===== src/rtl/sum_display_if.sv =====
//------------------------------------------------------------------------------
// Module   : sum_display_if
// Purpose  : Bundles the adder-sum input and the 7-segment display pins of
//            sum_display into one interface.
// Signals  : sum  [4:0]  unsigned adder sum (0..31)
//            seg  [6:0]  segments {g,f,e,d,c,b,a}
//            dp          decimal point (always inactive)
//            an   [1:0]  digit enables, an[0] = units, an[1] = tens
//            busy        conversion in progress
// Modports : master - drives sum, observes the display pins
//            slave  - the display block (sum_display)
// Revision : 1.0 - initial release
//------------------------------------------------------------------------------
`default_nettype none

interface sum_display_if;
  logic [4:0] sum;
  logic [6:0] seg;
  logic       dp;
  logic [1:0] an;
  logic       busy;

  modport master (
    output sum,
    input  seg,
    input  dp,
    input  an,
    input  busy
  );

  modport slave (
    input  sum,
    output seg,
    output dp,
    output an,
    output busy
  );
endinterface

`default_nettype wire


===== src/rtl/sum_display.sv =====
//------------------------------------------------------------------------------
// Module   : sum_display
// Purpose  : Converts the 5-bit adder sum into two decimal digits with a
//            sequential subtract-by-ten machine and scans them onto a
//            two-digit multiplexed 7-segment display. Tens digit is blanked
//            when zero.
// Ports    : clk          system clock, rising edge
//            rst          asynchronous active-high reset
//            bus (slave)  sum in; seg/dp/an/busy out (see sum_display_if)
// Params   : REFRESH_DIV  cycles per digit before the scan advances (>= 2)
//            SEG_ACT_LOW  1 = active-low segments/anodes, 0 = active-high
// Revision : 1.0 - initial release
//------------------------------------------------------------------------------
`default_nettype none

module sum_display #(
  parameter int REFRESH_DIV = 50000,
  parameter bit SEG_ACT_LOW = 1'b1
) (
  input  logic         clk,
  input  logic         rst,
  sum_display_if.slave bus
);

  localparam int               c_cnt_w   = $clog2(REFRESH_DIV);
  localparam logic [c_cnt_w-1:0] c_cnt_max = c_cnt_w'(REFRESH_DIV - 1);
  // XOR masks that turn the internal active-low encoding into pin polarity
  localparam logic [6:0]       c_seg_pol = SEG_ACT_LOW ? 7'b0000000 : 7'b1111111;
  localparam logic [1:0]       c_an_pol  = SEG_ACT_LOW ? 2'b00 : 2'b11;
  localparam logic [6:0]       c_seg_off = 7'b1111111;
  localparam logic [6:0]       c_seg_0   = 7'b1000000;

  typedef enum logic [1:0] {
    S_IDLE = 2'd0,
    S_CONV = 2'd1,
    S_LOAD = 2'd2
  } state_t;

  state_t       r_state;
  state_t       w_state_nxt;

  logic [4:0]   r_rem;
  logic [1:0]   r_tens_acc;
  logic [4:0]   r_last_sum;
  logic         r_stale;
  logic [1:0]   r_tens_disp;
  logic [3:0]   r_units_disp;

  logic [c_cnt_w-1:0] r_refresh_cnt;
  logic         r_digit_sel;   // 0 = units, 1 = tens
  logic [6:0]   r_seg;
  logic [1:0]   r_an;

  logic         w_need_conv;
  logic         w_rem_ge10;
  logic [3:0]   w_digit;
  logic         w_blank;
  logic [6:0]   w_seg_al;
  logic [1:0]   w_an_al;

  // Active-low 7-segment pattern {g,f,e,d,c,b,a}; codes above 9 are blank
  function automatic logic [6:0] f_dec7(input logic [3:0] d);
    logic [6:0] s;
    case (d)
      4'd0:    s = 7'b1000000;
      4'd1:    s = 7'b1111001;
      4'd2:    s = 7'b0100100;
      4'd3:    s = 7'b0110000;
      4'd4:    s = 7'b0011001;
      4'd5:    s = 7'b0010010;
      4'd6:    s = 7'b0000010;
      4'd7:    s = 7'b1111000;
      4'd8:    s = 7'b0000000;
      4'd9:    s = 7'b0010000;
      default: s = 7'b1111111;
    endcase
    return s;
  endfunction

  // A conversion is needed after reset (stale) or whenever the sum differs
  // from the last captured value; changes seen while busy are picked up here.
  assign w_need_conv = r_stale || (bus.sum != r_last_sum);
  assign w_rem_ge10  = (r_rem >= 5'd10);

  //--------------------------------------------------------------------------
  // Conversion state machine
  //--------------------------------------------------------------------------
  always_ff @(posedge clk or posedge rst) begin
    if (rst) begin
      r_state <= S_IDLE;
    end else begin
      r_state <= w_state_nxt;
    end
  end

  always_comb begin
    w_state_nxt = r_state;
    case (r_state)
      S_IDLE:  if (w_need_conv) w_state_nxt = S_CONV;
      S_CONV:  if (!w_rem_ge10) w_state_nxt = S_LOAD;
      S_LOAD:  w_state_nxt = S_IDLE;
      default: w_state_nxt = S_IDLE;
    endcase
  end

  always_ff @(posedge clk or posedge rst) begin
    if (rst) begin
      r_rem        <= 5'd0;
      r_tens_acc   <= 2'd0;
      r_last_sum   <= 5'd0;
      r_stale      <= 1'b1;
      r_tens_disp  <= 2'd0;
      r_units_disp <= 4'd0;
    end else begin
      case (r_state)
        S_IDLE: begin
          if (w_need_conv) begin
            r_rem      <= bus.sum;
            r_tens_acc <= 2'd0;
            r_last_sum <= bus.sum;
            r_stale    <= 1'b0;
          end
        end
        S_CONV: begin
          if (w_rem_ge10) begin
            r_rem      <= r_rem - 5'd10;
            r_tens_acc <= r_tens_acc + 2'd1;
          end
        end
        S_LOAD: begin
          // rem < 10 here, so its upper bit is always zero
          r_tens_disp  <= r_tens_acc;
          r_units_disp <= r_rem[3:0];
        end
        default: ;
      endcase
    end
  end

  assign bus.busy = (r_state != S_IDLE);

  //--------------------------------------------------------------------------
  // Display scan
  //--------------------------------------------------------------------------
  assign w_digit  = r_digit_sel ? {2'b00, r_tens_disp} : r_units_disp;
  assign w_blank  = r_digit_sel && (r_tens_disp == 2'd0);
  assign w_seg_al = w_blank ? c_seg_off : f_dec7(w_digit);
  // Exactly one anode is selected, derived from a single select bit
  assign w_an_al  = r_digit_sel ? 2'b01 : 2'b10;

  always_ff @(posedge clk or posedge rst) begin
    if (rst) begin
      r_refresh_cnt <= '0;
      r_digit_sel   <= 1'b0;
      r_seg         <= c_seg_0 ^ c_seg_pol;
      r_an          <= 2'b10 ^ c_an_pol;
    end else begin
      if (r_refresh_cnt == c_cnt_max) begin
        r_refresh_cnt <= '0;
        r_digit_sel   <= ~r_digit_sel;
      end else begin
        r_refresh_cnt <= r_refresh_cnt + 1'b1;
      end
      r_seg <= w_seg_al ^ c_seg_pol;
      r_an  <= w_an_al ^ c_an_pol;
    end
  end

  assign bus.seg = r_seg;
  assign bus.an  = r_an;
  assign bus.dp  = SEG_ACT_LOW;

endmodule

`default_nettype wire


===== src/flat_wrapper.sv =====
// flat-port wrapper written by rule: the top's interface ports become plain ports
module sum_display_flat 
#(
  parameter int REFRESH_DIV = 50000,
  parameter bit SEG_ACT_LOW = 1'b1
)
  (clk, rst, bus_sum, bus_seg, bus_dp, bus_an, bus_busy);
  sum_display_if bus_i ();
  input  logic clk;
  input  logic rst;
  input wire logic [$bits(bus_i.sum)-1:0] bus_sum;
  output wire logic [$bits(bus_i.seg)-1:0] bus_seg;
  output wire logic [$bits(bus_i.dp)-1:0] bus_dp;
  output wire logic [$bits(bus_i.an)-1:0] bus_an;
  output wire logic [$bits(bus_i.busy)-1:0] bus_busy;
  assign bus_i.sum = bus_sum;
  assign bus_seg = bus_i.seg;
  assign bus_dp = bus_i.dp;
  assign bus_an = bus_i.an;
  assign bus_busy = bus_i.busy;
  sum_display #(.REFRESH_DIV(REFRESH_DIV), .SEG_ACT_LOW(SEG_ACT_LOW)) u_core (.clk(clk), .rst(rst), .bus(bus_i));
endmodule

===== config.mk =====
export PLATFORM = ihp-sg13g2
export DESIGN_NAME = sum_display_flat
export DESIGN_NICKNAME = d
export VERILOG_FILES = /design/src/rtl/sum_display_if.sv /design/src/rtl/sum_display.sv /design/src/flat_wrapper.sv
export SDC_FILE = /design/constraint.sdc
export NUM_CORES = 1
export LEC_CHECK = 0
export BUFFER_PORTS_ARGS = -buffer_cell sg13g2_buf_2
export CAP_MARGIN = 25
export CORE_MARGIN = 20
export CORE_UTILIZATION = 30
export DETAILED_ROUTE_END_ITERATION = 7
export MAX_ROUTING_LAYER = Metal4
export PLACE_DENSITY = 0.55
export SYNTH_ARGS = -nofsm -noshare
export SYNTH_HDL_FRONTEND = slang
export SYNTH_SLANG_ARGS = --single-unit

===== constraint.sdc =====
create_clock -name clk -period 1.42 [get_ports clk]
set_clock_uncertainty 0.15 [all_clocks]
set_input_delay 0.355 -clock clk [delete_from_list [all_inputs] [get_ports clk]]
set_output_delay 0.355 -clock clk [all_outputs]
set_load 0.03 [all_outputs]

==> results.txt, run 1 <==
----------------------------------------------------
[Run status]
  Outcome ... finished, final reports clean

[Worst setup path]
  Type of destination of the critical path ... flop
  Kind of critical path ... flop to flop
  Number of cells on the worst reg-to-reg path ... 6
  Nature of the critical path startpoint ... flop
  Capture instance of the worst register-to-register path ... u_core.r_refresh_cnt[9]$_DFF_PP0_
  Launching instance or port of the critical path ... u_core.r_refresh_cnt[1]$_DFF_PP0_
  Max FO, Critical Path ... 5
  Worst setup slack for register-to-register paths ... 0.14 ns
  Worst endpoint data arrival time ... 1.25 ns
  R2R Path Start ... u_core.r_refresh_cnt[1]$_DFF_PP0_
  Data required time of the worst path ... 1.38 ns

[Timing]
  Min Clock Period, post-route ... 1.28 ns
  Post-route setup TNS ... 0 ns
  Worst slew margin relative to its limit ... 85.9%
  Tightest hold margin ... 0.123 ns
  Unrepaired setup endpoints after global routing ... false
  Slew of the pin with the lowest slew margin ... 0.353 ns
  Number of failing setup endpoints in the final timing report ... 0
  Top achievable clock speed ... 0.780 GHz
  Pins over their fanout limit ... 0
  Max-slew violations ... 0
  Count of final hold-check violations ... 0
  Post-route clock period utilization ... 90.3%

[Clock tree]
  Setup bufs post-CTS ... 0
  Clock tree from TritonCTS ... done
  Clock root buffer ... sg13g2_buf_4
  Clock slew seen by the registers of the worst setup and hold paths ... 0.05 ns
  Skew-Pair Late Insertion Delay ... 0.23 ns
  Clock sinks ... 47
  Number of levels in the clock H-tree ... 3
  Total clock buffers created by CTS ... 9
  Deepest clock path buffer count ... 2

[Floorplan]
  Initial cell density of the core ... 31.5%
  Core region area ... 12,500 um2
  Die height ... 155 um
  Width of the chip ... 155 um
  Die area ... 23,900 um2
  Boundary Pins ... 18
  Row Count ... 29
  Total number of tap cells ... 0

[Worst hold path]
  Hold Crit Depth ... 0
  Beginning of the worst hold path ... u_core.r_digit_sel$_DFFE_PP0P_
  Hold path endpoint ... u_core.bus.an[0]$_DFF_PP0_
  Worst min-delay path class ... flop to flop

[Global routing]
  GRT Util Overall ... 4.43%
  Number of global-route vias before repair ... 1,504
  First-pass GRT wire length ... 8.61 mm
  Largest net degree at the start of global routing ... 9
  Antenna violations before repair ... 0
  Global route overflow ... 0

[Final layout]
  Fraction of final layout cells with drive strength greater than 1 ... 14.1%
  Number of diodes ... 0
  Multi-input gate area ... 1480 um2
  Non-Filler Cell Area, Final ... 4320 um2
  Storage element area ... 2300 um2
  Layout fillers ... 818
  Synth-to-layout area growth ... 9.47%
  Final nets ... 257
  Utilization after layout ... 34.5%

[Synthesis]
  Main flop type after synthesis ... sg13g2_dfrbpq_1
  Most numerous cell types in the synthesized netlist ... 47 x sg13g2_dfrbpq_1, 20 x sg13g2_o21ai_1, 18 x sg13g2_nand2_1
  XOR/XNOR Fraction of Synth Area ... 8.09%
  Cell count after synthesis ... 212
  Cell taking the most area after synthesis ... sg13g2_dfrbpq_1
  Top-count cell post-synth ... sg13g2_dfrbpq_1
  Portion of the post-synthesis area used by sequential elements ... 58.3%
  Simple-gate portion of the synthesized area ... 15.2%
  Synthesized net count ... 219
  Yosys warns ... 1
  Top area cells in the synthesized netlist ... sg13g2_dfrbpq_1 58%, sg13g2_xnor2_1 4.8%, sg13g2_o21ai_1 4.6%, sg13g2_mux2_1 4.1%, sg13g2_nand2_1 3.3%
  Share of the synthesized area in compound gates (AO/OA/AOI/OAI) ... 9.97%
  Share of the synthesized area in the top cell type ... 58.3%
  Multiplexer share of the synthesized area ... 4.14%
  Dominant combinational cell family by area after synthesis ... simple AND/OR/NAND/NOR gates
  Mean post-synth cell area ... 18.6 um2
  FF+latch count, synth ... 47
  Mapped Area ... 3950 um2
  Number of distinct library cells after synthesis ... 29

[Detailed routing]
  Via count ... 1,450
  Detail-routed net length per standard cell ... 20.6 um
  Total wire length ... 5.13 mm
  Iteration-0 DRC Markers ... 60
  Drc violations ... 0
  DR vias/cell ... 5.82
  Number of iterations in the first detailed-routing pass ... 4
  Post-DRT Antenna Nets ... 0

[Placement]
  Placer Congestion ... 0.590
  HPWL Detailed ... 3.91 mm
  Placement-stage cell area ... 4180 um2
  Number of buffers added on ports ... 16

[Pwr]
  Comb power frac ... 26.4%
  Proportion of total power due to net switching ... 24.8%
  Net switching power ... 997 uW
  Part of the power in registers ... 61.1%
  Leak Pwr ... 529 nW
  Pwr per Cell Area ... 931 nW/um2
  Relative contribution of the clock network to total power ... 12.5%
  Cell internal power dissipation ... 3.02 mW
  Highest ir drop seen on vdd ... 13.6 mV

[Job]
  Max-cap violation count ... 0

----------------------------------------------------
==> state kept, by name (all words and copies together) (netlist names) <==
signal and count:
u_core.bus.an 2, u_core.r_rem 5, u_core.r_state 2, u_core.r_refresh_cnt 16
u_core.r_digit_sel 1, u_core.r_tens_acc 2, u_core.r_stale 1, u_core.r_units_disp 4
u_core.r_tens_disp 2, u_core.r_last_sum 5, u_core.bus.seg 7
==> power groups by stage <==
stage,logic [mW],registers (mW),clock network [mW]
after floorplan,0.768,2.50,0
after global placement,1.07,2.49,0
after detailed placement,1.07,2.49,0
after CTS,1.07,2.46,0.523
after global routing,1.19,2.50,0.564
final,1.06,2.46,0.501
==> worst max-delay path: stages (launching register included) <==
cell and delay [ns]:
sg13g2_dfrbpq_1 0.22, sg13g2_nand4_1 0.18, sg13g2_buf_1 0.17, sg13g2_nor3_1 0.18, sg13g2_nand2_1 0.10, sg13g2_xor2_1 0.11
sg13g2_nor2_1 0.05
==> worst max path at each step <==
| stage | depth (start not counted) | endpoint | slack, ns |
|---|---|---|---|
| detailed placement | 7 | u_core.r_rem[1]$_DFFE_PP0P_ | 0.05 |
| finish | 6 | u_core.r_refresh_cnt[9]$_DFF_PP0_ | 0.14 |
| floorplan | 6 | u_core.r_refresh_cnt[15]$_DFF_PP0_ | 0.15 |
| CTS | 3 | bus_busy | 0.05 |
| global route | 6 | u_core.r_refresh_cnt[9]$_DFF_PP0_ | 0.04 |
| global placement | 7 | u_core.r_rem[1]$_DFFE_PP0P_ | 0.07 |
==> cell type report <==
type,instances,area share (%)
Clock buffer,9,3.02
Clock inverter,1,0.126
Inverter,15,1.93
Multi-Input combinational cell,139,34.2
Sequential cell,47,53.3
Tie cell,1,0.168
Timing Repair Buffer,37,7.22
==> routing by layer <==
layer	vias up	routed length, um	GRT usage [%]
Metal5	-	0	-
Metal4	0	17	0
Metal1	818	-	-
Metal2	626	2600	7.32
Metal3	6	2510	5.61
==> layout by cell type, fill, tap and decap left out, types with 2 or more instances in the layout <==
cell and instances:
sg13g2_a21oi_1 14, sg13g2_a221oi_1 2, sg13g2_a22oi_1 4, sg13g2_and2_1 6, sg13g2_buf_1 16, sg13g2_buf_2 20, sg13g2_buf_4 10, sg13g2_dfrbpq_1 47
sg13g2_inv_1 15, sg13g2_mux2_1 9, sg13g2_nand2_1 18, sg13g2_nand2b_1 5, sg13g2_nand3_1 3, sg13g2_nand4_1 4, sg13g2_nor2_1 12, sg13g2_nor2_2 2
sg13g2_nor2b_1 3, sg13g2_nor3_1 4, sg13g2_o21ai_1 20, sg13g2_or2_1 4, sg13g2_xnor2_1 13, sg13g2_xor2_1 9
==> kinds of logic (layout without fill, tap and decap cells) <==
logic type	Yosys count	count (layout)
AND/OR/NAND/NOR	67	67
AO/OA/AOI/OAI	41	41
XOR/XNOR	22	22
other	1	1
flip-flops	47	47
buffers and inverters	25	62
multiplexers	9	9
==> timing repair <==
item	in CTS	in global routing
hold buffers	0	0
endpoints found under the hold margin	0	0
resized for setup	0	1
endpoints found under the setup margin	0	1
==> per-stage QoR <==
stage          setup WS (ns)  std cells  power, mW
2_1_floorplan          0.152        212       3.27
3_3_place_gp          0.0669        239       3.55
3_5_place_dp          0.0508        239       3.55
4_1_cts               0.0483        249       4.06
5_1_grt               0.0368        249       4.25
6_report               0.138        249       4.02
Note: power is estimated with default switching activity, not from simulation.
==> run 2, diff against run 1 <==
--- a/config.mk
+++ b/config.mk
@@ -6,11 +6,10 @@
 export NUM_CORES = 1
 export LEC_CHECK = 0
 export BUFFER_PORTS_ARGS = -buffer_cell sg13g2_buf_2
-export CAP_MARGIN = 25
+export CAP_MARGIN = 15
 export CORE_MARGIN = 20
 export CORE_UTILIZATION = 30
 export DETAILED_ROUTE_END_ITERATION = 7
-export MAX_ROUTING_LAYER = Metal4
 export PLACE_DENSITY = 0.55
 export SYNTH_ARGS = -nofsm -noshare
 export SYNTH_HDL_FRONTEND = slang
==> run 2 against run 1 <==
Net effect:
- sequential power hardly changed
- hold slack unchanged
- die area is the same
- via count decreased by 0.90%
- count of clock-buffer cells in the layout unchanged
- highest routed layer unchanged
==> results.txt, run 2 (synthesis results as in run 1) <==
----------------------------------------------------
[Worst setup path]
  Critical path cell sequence ... nand4_1 > buf_1 > nor3_1 > nand2_1 > xor2_1 > nor2_1
  Type of destination of the critical path ... flop
  Data required time of the worst path ... 1.39 ns
  Nature of the critical path startpoint ... flop
  Max FO, Critical Path ... 5
  Kind of critical path ... flop to flop
  Worst endpoint data arrival time ... 1.24 ns
  Highest cell delay on the worst timing path ... 0.22 ns
  Worst path slowest cell ... sg13g2_dfrbpq_1

[Final layout]
  Synth-to-layout area growth ... 9.47%
  Most frequent standard cell in the layout excluding fill and tap cells ... sg13g2_dfrbpq_1
  Max reg flops ... 16
  Number of diodes ... 0
  Final nets ... 257
  Fraction of final layout cells with drive strength greater than 1 ... 14.1%
  Largest Register ... u_core.r_refresh_cnt
  Most frequent cells in the layout ... 47 x sg13g2_dfrbpq_1, 20 x sg13g2_o21ai_1, 20 x sg13g2_buf_2, 18 x sg13g2_nand2_1, 16 x sg13g2_buf_1

[Placement]
  Placer Congestion ... 0.480
  Number of buffers added on ports ... 16
  HPWL Detailed ... 3.91 mm

[Floorplan]
  Row Count ... 29
  Die area ... 23,900 um2
  Boundary Pins ... 18
  Die height ... 155 um
  Initial cell density of the core ... 31.5%
  Width of the chip ... 155 um
  Core region area ... 12,500 um2
  Total number of tap cells ... 0

[Clock tree]
  Clock slew seen by the registers of the worst setup and hold paths ... 0.05 ns
  Clock tree from TritonCTS ... done
  Skew-Pair Late Insertion Delay ... 0.23 ns
  CTS Hold Bufs ... 0
  Post-cts resize count ... 0
  Deepest clock path buffer count ... 2
  Clock sinks ... 47
  Setup bufs post-CTS ... 0
  Clock root buffer ... sg13g2_buf_4
  Total clock buffers created by CTS ... 9
  Number of levels in the clock H-tree ... 3

[Pwr]
  Pwr per Cell Area ... 931 nW/um2
  Total Power ... 4.02 mW
  Highest ir drop seen on vdd ... 13.6 mV
  Leak Pwr ... 529 nW

[Timing]
  Min Clock Period, post-route ... 1.27 ns
  Unrepaired setup endpoints after global routing ... false
  Pins over their fanout limit ... 0
  Slew of the pin with the lowest slew margin ... 0.353 ns
  Top achievable clock speed ... 0.786 GHz
  Worst slew margin relative to its limit ... 85.9%
  Post-route setup TNS ... 0 ns
  Post-route clock period utilization ... 89.6%
  Number of failing setup endpoints in the final timing report ... 0
  Count of final hold-check violations ... 0
  Max-slew violations ... 0

[Detailed routing]
  Detail-routed net length per standard cell ... 20.6 um
  Number of iterations in the first detailed-routing pass ... 3
  Drc violations ... 0
  Post-DRT Antenna Nets ... 0
  DR vias/cell ... 5.77
  Total wire length ... 5.14 mm
  Iteration-0 DRC Markers ... 41
  Via count ... 1,437

[Global routing]
  GRT Util Overall ... 3.19%
  Largest net degree at the start of global routing ... 9
  Global route overflow ... 0
  Antenna violations before repair ... 0
  Number of global-route vias before repair ... 1,488
  First-pass GRT wire length ... 8.61 mm

[Job]
  Max-cap violation count ... 0

[Worst hold path]
  Worst min-delay path class ... flop to flop

[Run status]
  Outcome ... finished, final reports clean

----------------------------------------------------
[run 2: critical path, delay by kind of cell (launching register included)]
kind          cells  cell delay (ns)
simple gates      4             0.51
xor+xnor          1             0.11
flops             1             0.22
buf+inv           1             0.17
[run 2: path summary, 6_finish.rpt]
path / from / to / slack [ns] / cells after the start
max reg2reg: u_core.r_refresh_cnt[1]$_DFF_PP0_ / u_core.r_refresh_cnt[9]$_DFF_PP0_ / 0.15 / 6
min: u_core.r_digit_sel$_DFFE_PP0P_ / u_core.bus.an[0]$_DFF_PP0_ / 0.12 / 0
min reg2reg: u_core.r_digit_sel$_DFFE_PP0P_ / u_core.bus.an[0]$_DFF_PP0_ / 0.12 / 0
max in group asynchronous: rst / u_core.r_tens_acc[0]$_DFFE_PP0P_ / 0.59 / 4
min in group asynchronous: rst / u_core.r_refresh_cnt[2]$_DFF_PP0_ / 0.32 / 3
max: u_core.r_refresh_cnt[1]$_DFF_PP0_ / u_core.r_refresh_cnt[9]$_DFF_PP0_ / 0.15 / 6
[run 2: per-stage QoR]
stage	utilization (%)	std cells	worst slack, ns	area, um2	hold WS [ns]
after CTS	34.5	249	0.0483	4320	0.121
after global placement	33.4	239	0.0669	4180	0.103
after detailed placement	33.4	239	0.0508	4180	0.109
after floorplan	-	212	0.152	3950	0.0556
final	34.5	249	0.148	4320	0.123
after global routing	34.5	249	0.0368	4320	0.131
[run 2: area by class of cell]
class / instances / area [um2]
clock buffer: 9 / 131
clock inverter: 1 / 5.44
fill: 818 / 8200
inverter: 15 / 83.5
multi-input combinational: 139 / 1480
sequential: 47 / 2300
tie: 1 / 7.26
timing repair buffer: 37 / 312
[run 2: power breakdown]
part | switching (mW) | internal [mW]
registers | 0.162 | 2.30
logic | 0.568 | 0.492
clock network | 0.267 | 0.235
[run 2: per-layer routing]
metal	routed length (um)	GRT usage (%)
Metal2	2620	7.32
Metal5	0	0
Metal4	3	0
Metal3	2520	5.61
